File: config.mk
export PLATFORM = asap7
export DESIGN_NAME = multicycle_control_unit
export DESIGN_NICKNAME = d
export VERILOG_FILES = /design/src/rtl/multicycle_control_unit.sv
export SDC_FILE = /design/constraint.sdc
export NUM_CORES = 1
export LEC_CHECK = 0
export BUFFER_PORTS_ARGS = -buffer_cell BUFx2_ASAP7_75t_R
export CAP_MARGIN = 20
export CORE_ASPECT_RATIO = 0.8
export CORE_MARGIN = 1
export CORE_UTILIZATION = 45
export CORNER = WC
export CTS_BUF_LIST = BUFx8_ASAP7_75t_R
export DETAILED_ROUTE_END_ITERATION = 8
export GPL_ROUTABILITY_DRIVEN = 0
export PLACE_DENSITY = 0.77
export SLEW_MARGIN = 20
export SYNTH_ARGS = -nofsm -noshare
export SYNTH_HDL_FRONTEND = slang
export SYNTH_SLANG_ARGS = --single-unit
File: constraint.sdc
# times in ps, capacitances in fF
create_clock -name CLK -period 430 [get_ports CLK]
set_input_delay 43 -clock CLK [delete_from_list [all_inputs] [get_ports CLK]]
set_output_delay 43 -clock CLK [all_outputs]
set_load 3 [all_outputs]
File: src/rtl/multicycle_control_unit.sv
// Main-control FSM of the multicycle CPU: IF/ID/EXE/MEM/WB sequencing.
// Optional macro ILLEGAL_OP_TRAP_EN traps unknown opcodes in ID.
module multicycle_control_unit #(
  parameter logic [5:0] HALT_OPCODE = 6'b111111
) (
  input  logic       CLK,
  input  logic       Reset,
  input  logic [5:0] Opcode,
  input  logic       Zero,
  output logic [2:0] State,
  output logic       PCWre,
  output logic       IRWre,
  output logic       RegWre,
  output logic [1:0] RegDst,
  output logic       WrRegData,
  output logic       DBDataSrc,
  output logic       ALUSrcA,
  output logic       ALUSrcB,
  output logic [2:0] ALUOp,
  output logic       ExtSel,
  output logic       MemRd,
  output logic       MemWr,
  output logic [1:0] PCSrc,
  output logic       IllegalOp
);

  typedef enum logic [2:0] {
    S_IF     = 3'b000,
    S_ID     = 3'b001,
    S_EXE_LS = 3'b010,
    S_MEM    = 3'b011,
    S_WB_LD  = 3'b100,
    S_EXE_BR = 3'b101,
    S_EXE_AL = 3'b110,
    S_WB_AL  = 3'b111
  } state_t;

  localparam logic [5:0] OP_ADD   = 6'b000000;
  localparam logic [5:0] OP_SUB   = 6'b000001;
  localparam logic [5:0] OP_ADDI  = 6'b000010;
  localparam logic [5:0] OP_OR    = 6'b010000;
  localparam logic [5:0] OP_AND   = 6'b010001;
  localparam logic [5:0] OP_ORI   = 6'b010010;
  localparam logic [5:0] OP_SLL   = 6'b011000;
  localparam logic [5:0] OP_SLT   = 6'b100110;
  localparam logic [5:0] OP_SLTIU = 6'b100111;
  localparam logic [5:0] OP_SW    = 6'b110000;
  localparam logic [5:0] OP_LW    = 6'b110001;
  localparam logic [5:0] OP_BEQ   = 6'b110100;
  localparam logic [5:0] OP_J     = 6'b111000;
  localparam logic [5:0] OP_JR    = 6'b111001;
  localparam logic [5:0] OP_JAL   = 6'b111010;

  state_t r_state;
  state_t w_next;

  logic       w_rtype;
  logic       w_imm;
  logic       w_alu;
  logic       w_ls;
  logic       w_lw;
  logic       w_beq;
  logic       w_j;
  logic       w_jr;
  logic       w_jal;
  logic       w_halt;
  logic       w_known;
  logic [2:0] w_alu_op;
  logic       w_alu_a;
  logic       w_alu_b;
  logic       w_alu_ext;

  logic       w_pcwre;
  logic       w_irwre;
  logic       w_regwre;
  logic [1:0] w_regdst;
  logic       w_wrregdata;
  logic       w_dbdatasrc;
  logic       w_alusrca;
  logic       w_alusrcb;
  logic [2:0] w_aluop;
  logic       w_extsel;
  logic       w_memrd;
  logic       w_memwr;
  logic [1:0] w_pcsrc;
  logic       w_illegal;

  assign w_rtype = (Opcode == OP_ADD) || (Opcode == OP_SUB) ||
                   (Opcode == OP_OR)  || (Opcode == OP_AND) ||
                   (Opcode == OP_SLL) || (Opcode == OP_SLT);
  assign w_imm   = (Opcode == OP_ADDI) || (Opcode == OP_ORI) ||
                   (Opcode == OP_SLTIU);
  assign w_alu   = w_rtype || w_imm;
  assign w_lw    = (Opcode == OP_LW);
  assign w_ls    = w_lw || (Opcode == OP_SW);
  assign w_beq   = (Opcode == OP_BEQ);
  assign w_j     = (Opcode == OP_J);
  assign w_jr    = (Opcode == OP_JR);
  assign w_jal   = (Opcode == OP_JAL);
  assign w_halt  = (Opcode == HALT_OPCODE);
  assign w_known = w_halt || w_alu || w_ls || w_beq ||
                   w_j || w_jr || w_jal;

  // ALU controls shared by EXE_AL and WB_AL
  always_comb begin
    w_alu_op  = 3'b000;
    w_alu_a   = 1'b0;
    w_alu_b   = w_imm;
    w_alu_ext = 1'b1;
    case (Opcode)
      OP_SUB:   w_alu_op = 3'b001;
      OP_OR:    w_alu_op = 3'b010;
      OP_ORI: begin
        w_alu_op  = 3'b010;
        w_alu_ext = 1'b0;
      end
      OP_AND:   w_alu_op = 3'b011;
      OP_SLL: begin
        w_alu_op = 3'b100;
        w_alu_a  = 1'b1;
      end
      OP_SLT:   w_alu_op = 3'b101;
      OP_SLTIU: begin
        w_alu_op  = 3'b101;
        w_alu_ext = 1'b0;
      end
      default:  w_alu_op = 3'b000;
    endcase
  end

  // State register; reset returns to IF
  always_ff @(posedge CLK) begin
    if (Reset) r_state <= S_IF;
    else       r_state <= w_next;
  end

`ifdef ILLEGAL_OP_TRAP_EN
  logic r_illegal;

  // Sticky trap flag, cleared only by reset
  always_ff @(posedge CLK) begin
    if (Reset)
      r_illegal <= 1'b0;
    else if (r_state == S_ID && !w_known)
      r_illegal <= 1'b1;
  end

  assign w_illegal = r_illegal ||
                     (r_state == S_ID && !w_known);
`else
  assign w_illegal = 1'b0;
`endif

  // Next-state and datapath control decode
  always_comb begin
    w_next      = r_state;
    w_pcwre     = 1'b0;
    w_irwre     = 1'b0;
    w_regwre    = 1'b0;
    w_regdst    = 2'b00;
    w_wrregdata = 1'b0;
    w_dbdatasrc = 1'b0;
    w_alusrca   = 1'b0;
    w_alusrcb   = 1'b0;
    w_aluop     = 3'b000;
    w_extsel    = 1'b0;
    w_memrd     = 1'b0;
    w_memwr     = 1'b0;
    w_pcsrc     = 2'b00;
    case (r_state)
      S_IF: begin
        w_irwre = 1'b1;
        w_next  = S_ID;
      end
      S_ID: begin
        unique case (1'b1)
          w_halt: w_next = S_ID;
          w_alu:  w_next = S_EXE_AL;
          w_ls:   w_next = S_EXE_LS;
          w_beq:  w_next = S_EXE_BR;
          w_j: begin
            w_next  = S_IF;
            w_pcwre = 1'b1;
            w_pcsrc = 2'b11;
          end
          w_jr: begin
            w_next  = S_IF;
            w_pcwre = 1'b1;
            w_pcsrc = 2'b10;
          end
          w_jal: begin
            w_next   = S_IF;
            w_pcwre  = 1'b1;
            w_pcsrc  = 2'b11;
            w_regwre = 1'b1;
          end
          default: begin
`ifdef ILLEGAL_OP_TRAP_EN
            w_next  = S_ID;
`else
            w_next  = S_IF;
            w_pcwre = 1'b1;
`endif
          end
        endcase
      end
      S_EXE_AL, S_WB_AL: begin
        w_aluop   = w_alu_op;
        w_alusrca = w_alu_a;
        w_alusrcb = w_alu_b;
        w_extsel  = w_alu_ext;
        if (r_state == S_EXE_AL) begin
          w_next = S_WB_AL;
        end else begin
          w_next      = S_IF;
          w_regwre    = 1'b1;
          w_wrregdata = 1'b1;
          w_pcwre     = 1'b1;
          w_regdst    = w_rtype ? 2'b10 : 2'b01;
        end
      end
      S_EXE_LS: begin
        w_alusrcb = 1'b1;
        w_extsel  = 1'b1;
        w_next    = S_MEM;
      end
      S_MEM: begin
        w_alusrcb = 1'b1;
        w_extsel  = 1'b1;
        if (w_lw) begin
          w_memrd = 1'b1;
          w_next  = S_WB_LD;
        end else begin
          w_memwr = 1'b1;
          w_pcwre = 1'b1;
          w_next  = S_IF;
        end
      end
      S_WB_LD: begin
        w_alusrcb   = 1'b1;
        w_extsel    = 1'b1;
        w_memrd     = 1'b1;
        w_dbdatasrc = 1'b1;
        w_wrregdata = 1'b1;
        w_regwre    = 1'b1;
        w_regdst    = 2'b01;
        w_pcwre     = 1'b1;
        w_next      = S_IF;
      end
      S_EXE_BR: begin
        w_aluop = 3'b001;
        w_pcwre = 1'b1;
        w_pcsrc = Zero ? 2'b01 : 2'b00;
        w_next  = S_IF;
      end
      default: w_next = S_IF;
    endcase
  end

  assign State     = Reset ? 3'b000 : r_state;
  assign PCWre     = !Reset && w_pcwre;
  assign IRWre     = !Reset && w_irwre;
  assign RegWre    = !Reset && w_regwre;
  assign RegDst    = Reset ? 2'b00 : w_regdst;
  assign WrRegData = !Reset && w_wrregdata;
  assign DBDataSrc = !Reset && w_dbdatasrc;
  assign ALUSrcA   = !Reset && w_alusrca;
  assign ALUSrcB   = !Reset && w_alusrcb;
  assign ALUOp     = Reset ? 3'b000 : w_aluop;
  assign ExtSel    = !Reset && w_extsel;
  assign MemRd     = !Reset && w_memrd;
  assign MemWr     = !Reset && w_memwr;
  assign PCSrc     = Reset ? 2'b00 : w_pcsrc;
  assign IllegalOp = !Reset && w_illegal;

endmodule

==> results of run 1 <==
report_power, final:
group | switching [uW] | internal, uW | total, uW
Combinational | 9.56 | 6.92 | 16.6
Sequential | 0.730 | 7.19 | 7.93
Clock | 3.92 | 18.7 | 22.6
Total | 14.2 | 32.8 | 47.2
how the worst min path moves through the flow:
stage | depth (start not counted) | to | slack (ps) | from
2_1_floorplan | 3 | r_state[0]$_SDFF_PP0_ | 92 | Reset
6_report | 3 | r_state[2]$_SDFF_PP0_ | 59 | Opcode[1]
3_5_place_dp | 3 | r_state[2]$_SDFF_PP0_ | 118 | Opcode[1]
4_1_cts | 3 | r_state[2]$_SDFF_PP0_ | 57 | Opcode[1]
3_3_place_gp | 3 | r_state[2]$_SDFF_PP0_ | 118 | Opcode[1]
5_1_grt | 3 | r_state[2]$_SDFF_PP0_ | 60 | Opcode[1]
cell families (layout without fill, tap and decap cells):
logic type | after synthesis | in the layout | share of synthesized area
AO/OA/AOI/OAI | 25 | 25 | 0.256
AND/OR/NAND/NOR | 53 | 53 | 0.481
buffers and inverters | 24 | 49 | 0.158
flip-flops | 3 | 3 | 0.0849
other | 1 | 1 | 0.00424
XOR/XNOR | 1 | 1 | 0.0156
through the flow:
stage / total power [uW] / hold WS, ps / util
finish: 47.2 / 58.9 / 0.612
global route: 48.5 / 59.8 / 0.612
floorplan: 22.0 / 91.6 / -
detailed placement: 24.3 / 118 / 0.578
CTS: 47.0 / 57.2 / 0.604
global placement: 24.1 / 118 / 0.578
layout by cell type, fill, tap and decap left out, drive strengths merged:
cell    synthesis  layout
AO21            9       9
NOR2            8       8
XNOR2           1       1
BUF            13      37
OR5             2       2
OAI22           1       1
AO22            1       1
AO32            2       2
OA21            6       6
OR4             6       6
OR3             8       8
NAND2           7       7
AOI21           3       3
OAI21           2       2
AND2            7       7
AND3            9       9
DFFHQN          3       3
AND5            2       2
AND4            4       4
TIELO           1       1
INV            11      12
OA22            1       1
final cells by class:
class	count	area (um2)
tie	1	0.0437
clock inverter	1	0.0437
sequential	3	0.875
inverter	11	0.510
tap	30	0.875
timing repair buffer	34	2.48
clock buffer	3	0.525
multi-input combinational	79	7.76
fill	114	8.33
what timing repair did:
action	4_1_cts	5_1_grt
resized for setup	0	1
hold buffers	0	0
setup endpoints to repair	0	1
endpoints found under the hold margin	0	0
setup buffers	0	2
worst min-delay path, stage by stage:
cell and delay, ps:
BUFx2 36, OAI21x1 18, AO32x1 35
layer usage:
layer  track usage  wire length (um)  vias up
M3           0.118               112      110
M5          0.0162                 7        0
M1               -                 -      425
M7               0                 0        -
M2           0.153                81      524
M4          0.0225                44       13
M6               0                 0        0
==> key figures, run 1 <==
Global routing
  – GR Util All Layers: 0.0633
  – Largest net degree at the start of global routing: 14
  – Global-route wire length before repair: 391 um
  – Vias in the first global route: 943
  – Grt ovf: 0

Critical path
  – Worst Reg-to-Reg Cells: 4
  – CP top delay family: simple AND/OR/NAND/NOR gates
  – End point of the critical path: RegWre
  – R2R Path End: r_state[0]$_SDFF_PP0_
  – Crit-path cells: AND2x2, AND5x1, AO22x1, AND2x2, BUFx2
  – Worst path slowest cell: DFFHQNx1
  – CP max stage delay: 100 ps
  – CP Capture Type: output port
  – CP max FO: 6
  – Worst path required time: 387 ps
  – CP arrival: 376 ps
  – CP bufs+invs: 1
  – Worst r2r src: r_state[0]$_SDFF_PP0_
  – Worst setup SP type: flop
  – Launch point of the worst path: r_state[2]$_SDFF_PP0_
  – Worst path most repeated cell: AND2x2
  – Crit path kind: flop to output port
  – Reg2Reg Setup Slack: 141 ps
  – Number of stages on the worst setup path: 5

Synth
  – Predominant post-synthesis flop cell: DFFHQNx1
  – Post-synth cell types: 26
  – Yosys reg bits: 3
  – Mean Syn Cell Area: 0.0963 um2
  – YS warnings: 1
  – Cells after synthesis: 107
  – Post-synthesis cell area: 10.3 um2
  – Leading area contributor after synthesis: DFFHQNx1
  – Synth top area share: 0.0849
  – Asr flop ratio synth: 0
  – Synth top area cells: DFFHQNx1 (8.5%), AND3x1 (7.6%), AO21x1 (7.6%)
  – Top cells by count, synth: BUFx2 (10), INVx1 (10), AND3x1 (9), AO21x1 (9)
  – Register area share after synthesis: 0.0849
  – Net count after synthesis: 116

Final layout
  – Biggest register: r_state
  – Number of flip-flops under the largest register name: 3
  – Share of layout cells above drive strength 1: 0.417
  – Synth-to-layout area growth: 27.2%
  – Fin cells: 162
  – N_diodes: 0
  – Final layout net count: 142
  – Largest registers: r_state x3
  – Post-route cell area: 13.1 um2

Route
  – Detailed-route wire length per cell: 1.51 um
  – DRT iter0 DRCs: 38
  – Vias: 1,072
  – # DRC: 0
  – Vias per cell: 6.62
  – TritonRoute pass-1 iters: 2
  – Final ANT Viol Nets: 0
  – WL final: 245 um

Clock network
  – Clk sinks: 3
  – CTS H-tree depth: 1
  – CTS buffer count: 3
  – Bufs on Longest Clock Path: 2
  – Clock root cell: BUFx8
  – CTS tree: built
  – Clock Pin Slew Worst Setup and Hold Paths: 13 ps
  – Clk Latency, worst-skew pair: 57 ps

Placed design
  – Pre-CTS setup slack: 39.0 ps
  – Cell area after placement: 12.4 um2
  – DPL Wire Length: 198 um
  – IO Port Bufs: 28
  – DP Cell Count: 156

STA
  – RSZ-0062 raised after global routing: false
  – Fin. max-slew vios: 0
  – Final Hold Fails: 0
  – Clock Skew: 1.04 ps
  – # setup viols final: 0
  – Post-layout min period: 419 ps
  – Peak Freq: 2.39 GHz
  – Final worst slack: 11.0 ps
  – Rel. slew slack: 0.725
  – Setup TNS Final: 0 ps
  – Tcrit/Tclk final: 0.974
  – Worst-margin pin slew: 88.0 ps

Floorplanning
  – Die area: 46.2 um2
  – Die H: 6.28 um
  – FP Rows: 15
  – Total core area: 21.4 um2
  – Ports: 30
  – Starting Density: 0.481
  – Width of the die: 7.35 um

Status
  – Status: complete, no violations

Worst hold path
  – HP Class: input port to flop

Power
  – Power density over cell area: 3600 nW/um2
  – VDD IR-drop max: 2690 uV
  – Static Leakage: 0.186 uW

Run
  – Max Cap Violations: 0
Note: power is estimated with default switching activity, not from simulation.
==> inputs of run 2 (changes only) <==
==> constraint.sdc (replaced) <==
# times in ps, capacitances in fF
create_clock -name CLK -period 450 [get_ports CLK]
set_input_delay 45 -clock CLK [delete_from_list [all_inputs] [get_ports CLK]]
set_output_delay 45 -clock CLK [all_outputs]
set_load 3 [all_outputs]
==> key figures, run 2 (same netlist as run 1, synthesis figures left out) <==
STA
  – Setup TNS Final: 0 ps (unchanged)
  – # setup viols final: 0 (unchanged)
  – Peak Freq: 2.34 GHz
  – Rel. slew slack: 0.733 (+0.00829)
  – Final worst slack: 22.7 ps (+11.7 ps)
  – Final Hold Fails: 0 (unchanged)
  – Clock Skew: 1.21 ps (+0.177 ps)
  – Tcrit/Tclk final: 0.950
  – Post-layout min period: 427 ps
  – RSZ-0062 raised after global routing: false
  – Worst-margin pin slew: 85.3 ps (-2.65 ps)
  – Fin. max-slew vios: 0 (unchanged)

Global routing
  – Global-route wire length before repair: 388 um (-0.77%)
  – Grt ovf: 0 (unchanged)
  – Vias in the first global route: 934 (-0.95%)
  – GR Util All Layers: 0.0635 (+0.000139)
  – Largest net degree at the start of global routing: 14 (unchanged)

Floorplanning
  – Die H: 6.28 um (unchanged)
  – Total core area: 21.4 um2 (unchanged)
  – Starting Density: 0.481 (unchanged)
  – Die area: 46.2 um2 (unchanged)
  – FP Rows: 15 (unchanged)
  – Width of the die: 7.35 um (unchanged)
  – Ports: 30 (unchanged)

Run
  – Max Cap Violations: 0 (unchanged)

Power
  – Internal cell power: 31.2 uW (-4.9%)
  – Reg power frac: 0.167 (about the same)
  – Power density over cell area: 3460 nW/um2 (-3.8%)
  – VDD IR-drop max: 2160 uV (-20%)
  – Static Leakage: 0.182 uW (-1.8%)
  – Comb pwr share: 0.349 (-0.004)
  – Switch share: 0.300 (-0.00118)
  – Clock power share: 0.483 (+0.003)
  – Switch Pwr: 13.5 uW (-5.4%)

Clock network
  – Bufs on Longest Clock Path: 2 (unchanged)
  – Clock root cell: BUFx8
  – Clk Latency, worst-skew pair: 57 ps (about the same)
  – Post-CTS sizing: 0 (unchanged)
  – Hold-fix buffers, CTS: 0 (unchanged)
  – CTS tree: built
  – Clk sinks: 3 (unchanged)
  – Clock Pin Slew Worst Setup and Hold Paths: 13 ps (about the same)
  – CTS buffer count: 3 (unchanged)
  – CTS H-tree depth: 1 (unchanged)
  – Setup Buffers After CTS: 0 (unchanged)

Final layout
  – Synth-to-layout area growth: 25.6%
  – Commonest non-fill, non-tap cells in the layout: BUFx2 (32), INVx1 (11), AND3x1 (9), AO21x1 (9)
  – N_diodes: 0 (unchanged)
  – Commonest non-fill, non-tap cell in the layout: BUFx2
  – Largest registers: r_state x3
  – Share of layout cells above drive strength 1: 0.400 (-0.0167)
  – Fin cells: 160 (-1.2%)
  – Biggest register: r_state
  – Post-route cell area: 12.9 um2 (-1.2%)
  – Final layout net count: 140 (-1.4%)
  – Number of flip-flops under the largest register name: 3 (unchanged)
  – Fill cell count: 122 (+7.0%)
  – Finished Core Util: 0.604 (-0.00748)

Placed design
  – Pre-CTS setup slack: 54.0 ps (+15.0 ps)
  – IO Port Bufs: 28 (unchanged)
  – Cell area after placement: 12.4 um2 (unchanged)
  – DPL Wire Length: 199 um (+0.55%)
  – DP Cell Count: 156 (unchanged)

Route
  – Detailed-route wire length per cell: 1.51 um (-0.40%)
  – Final ANT Viol Nets: 0 (unchanged)
  – DR top layer: M5
  – Vias: 1,047 (-2.3%)
  – WL M2: 81 um (unchanged)
  – WL M3: 108 um (-3.6%)
  – # DRC: 0 (unchanged)
  – Vias per cell: 6.54 (-1.1%)
  – WL final: 241 um (-1.6%)
  – DRT iter0 DRCs: 64 (+68%)
  – TritonRoute pass-1 iters: 3 (+1)
  – M4 wire len: 43 um (-2.3%)

Critical path
  – CP max FO: 7 (+1)
  – Crit path kind: flop to output port
  – Worst r2r src: r_state[1]$_SDFF_PP0_
  – Launch point of the worst path: r_state[2]$_SDFF_PP0_
  – CP arrival: 382 ps (+6 ps)
  – R2R Path End: r_state[0]$_SDFF_PP0_
  – Worst setup SP type: flop
  – CP Capture Type: output port
  – Worst path required time: 405 ps (+18 ps)
  – Reg2Reg Setup Slack: 167 ps (+26 ps)
  – Worst Reg-to-Reg Cells: 4 (unchanged)

Worst hold path
  – Worst Min Path Start: Opcode[1]
  – HP Class: input port to flop
  – End point of the worst hold path: r_state[2]$_SDFF_PP0_
  – Hold Path Depth: 3 (unchanged)

Status
  – Status: complete, no violations
==> run 2: cell count changes in the layout (fill, tap and decap cells not counted), sizes merged <==
| cell | delta |
|---|---|
| BUF | -2 |
==> run 2: power groups by stage <==
stage | combinational (uW) | sequential (uW) | clock (uW)
floorplan | 13.9 | 7.19 | 0
global placement | 15.4 | 7.65 | 0
detailed placement | 15.5 | 7.65 | 0
CTS | 15.6 | 7.50 | 21.7
global route | 16.3 | 7.56 | 22.2
finish | 15.7 | 7.50 | 21.7
==> run 2: worst max-delay path, cell delays in order, from the launching register on <==
cell	delay (ps)
DFFHQNx1	104
AND2x2	52
AND5x1	67
AO22x1	39
AND2x2	29
BUFx2	34
==> run 2: metrics by stage <==
stage	hold slack [ps]	total power [uW]
floorplan	93.6	21.1
global placement	120	23.1
detailed placement	120	23.2
CTS	59.3	44.9
global route	63.7	46.1
finish	61.2	44.9
==> run 2: per-layer routing <==
metal,GRT usage,up-vias
M1,-,421
M7,0,-
M3,0.118,96
M6,0,0
M2,0.146,517
M4,0.0281,13
M5,0.0189,0
==> run 2: worst max-delay path by stage <==
stage | endpoint | cells after the start | slack [ps]
2_1_floorplan | RegDst[1] | 6 | 95
3_3_place_gp | RegDst[1] | 7 | 58
4_1_cts | RegWre | 5 | 24
6_report | RegWre | 5 | 23
3_5_place_dp | RegDst[1] | 7 | 54
5_1_grt | RegWre | 5 | 16
==> run 2: area by class of cell <==
class / instances / area (um2) / share of cell area
flip-flops and latches: 3 / 0.875 / 0.0676
inverters: 11 / 0.496 / 0.0383
clock buffers: 3 / 0.525 / 0.0405
clock inverters: 1 / 0.0437 / 0.00338
multi-input cells: 79 / 7.76 / 0.599
repair buffers: 32 / 2.33 / 0.180
tie cells: 1 / 0.0437 / 0.00338
well taps: 30 / 0.875 / 0.0676
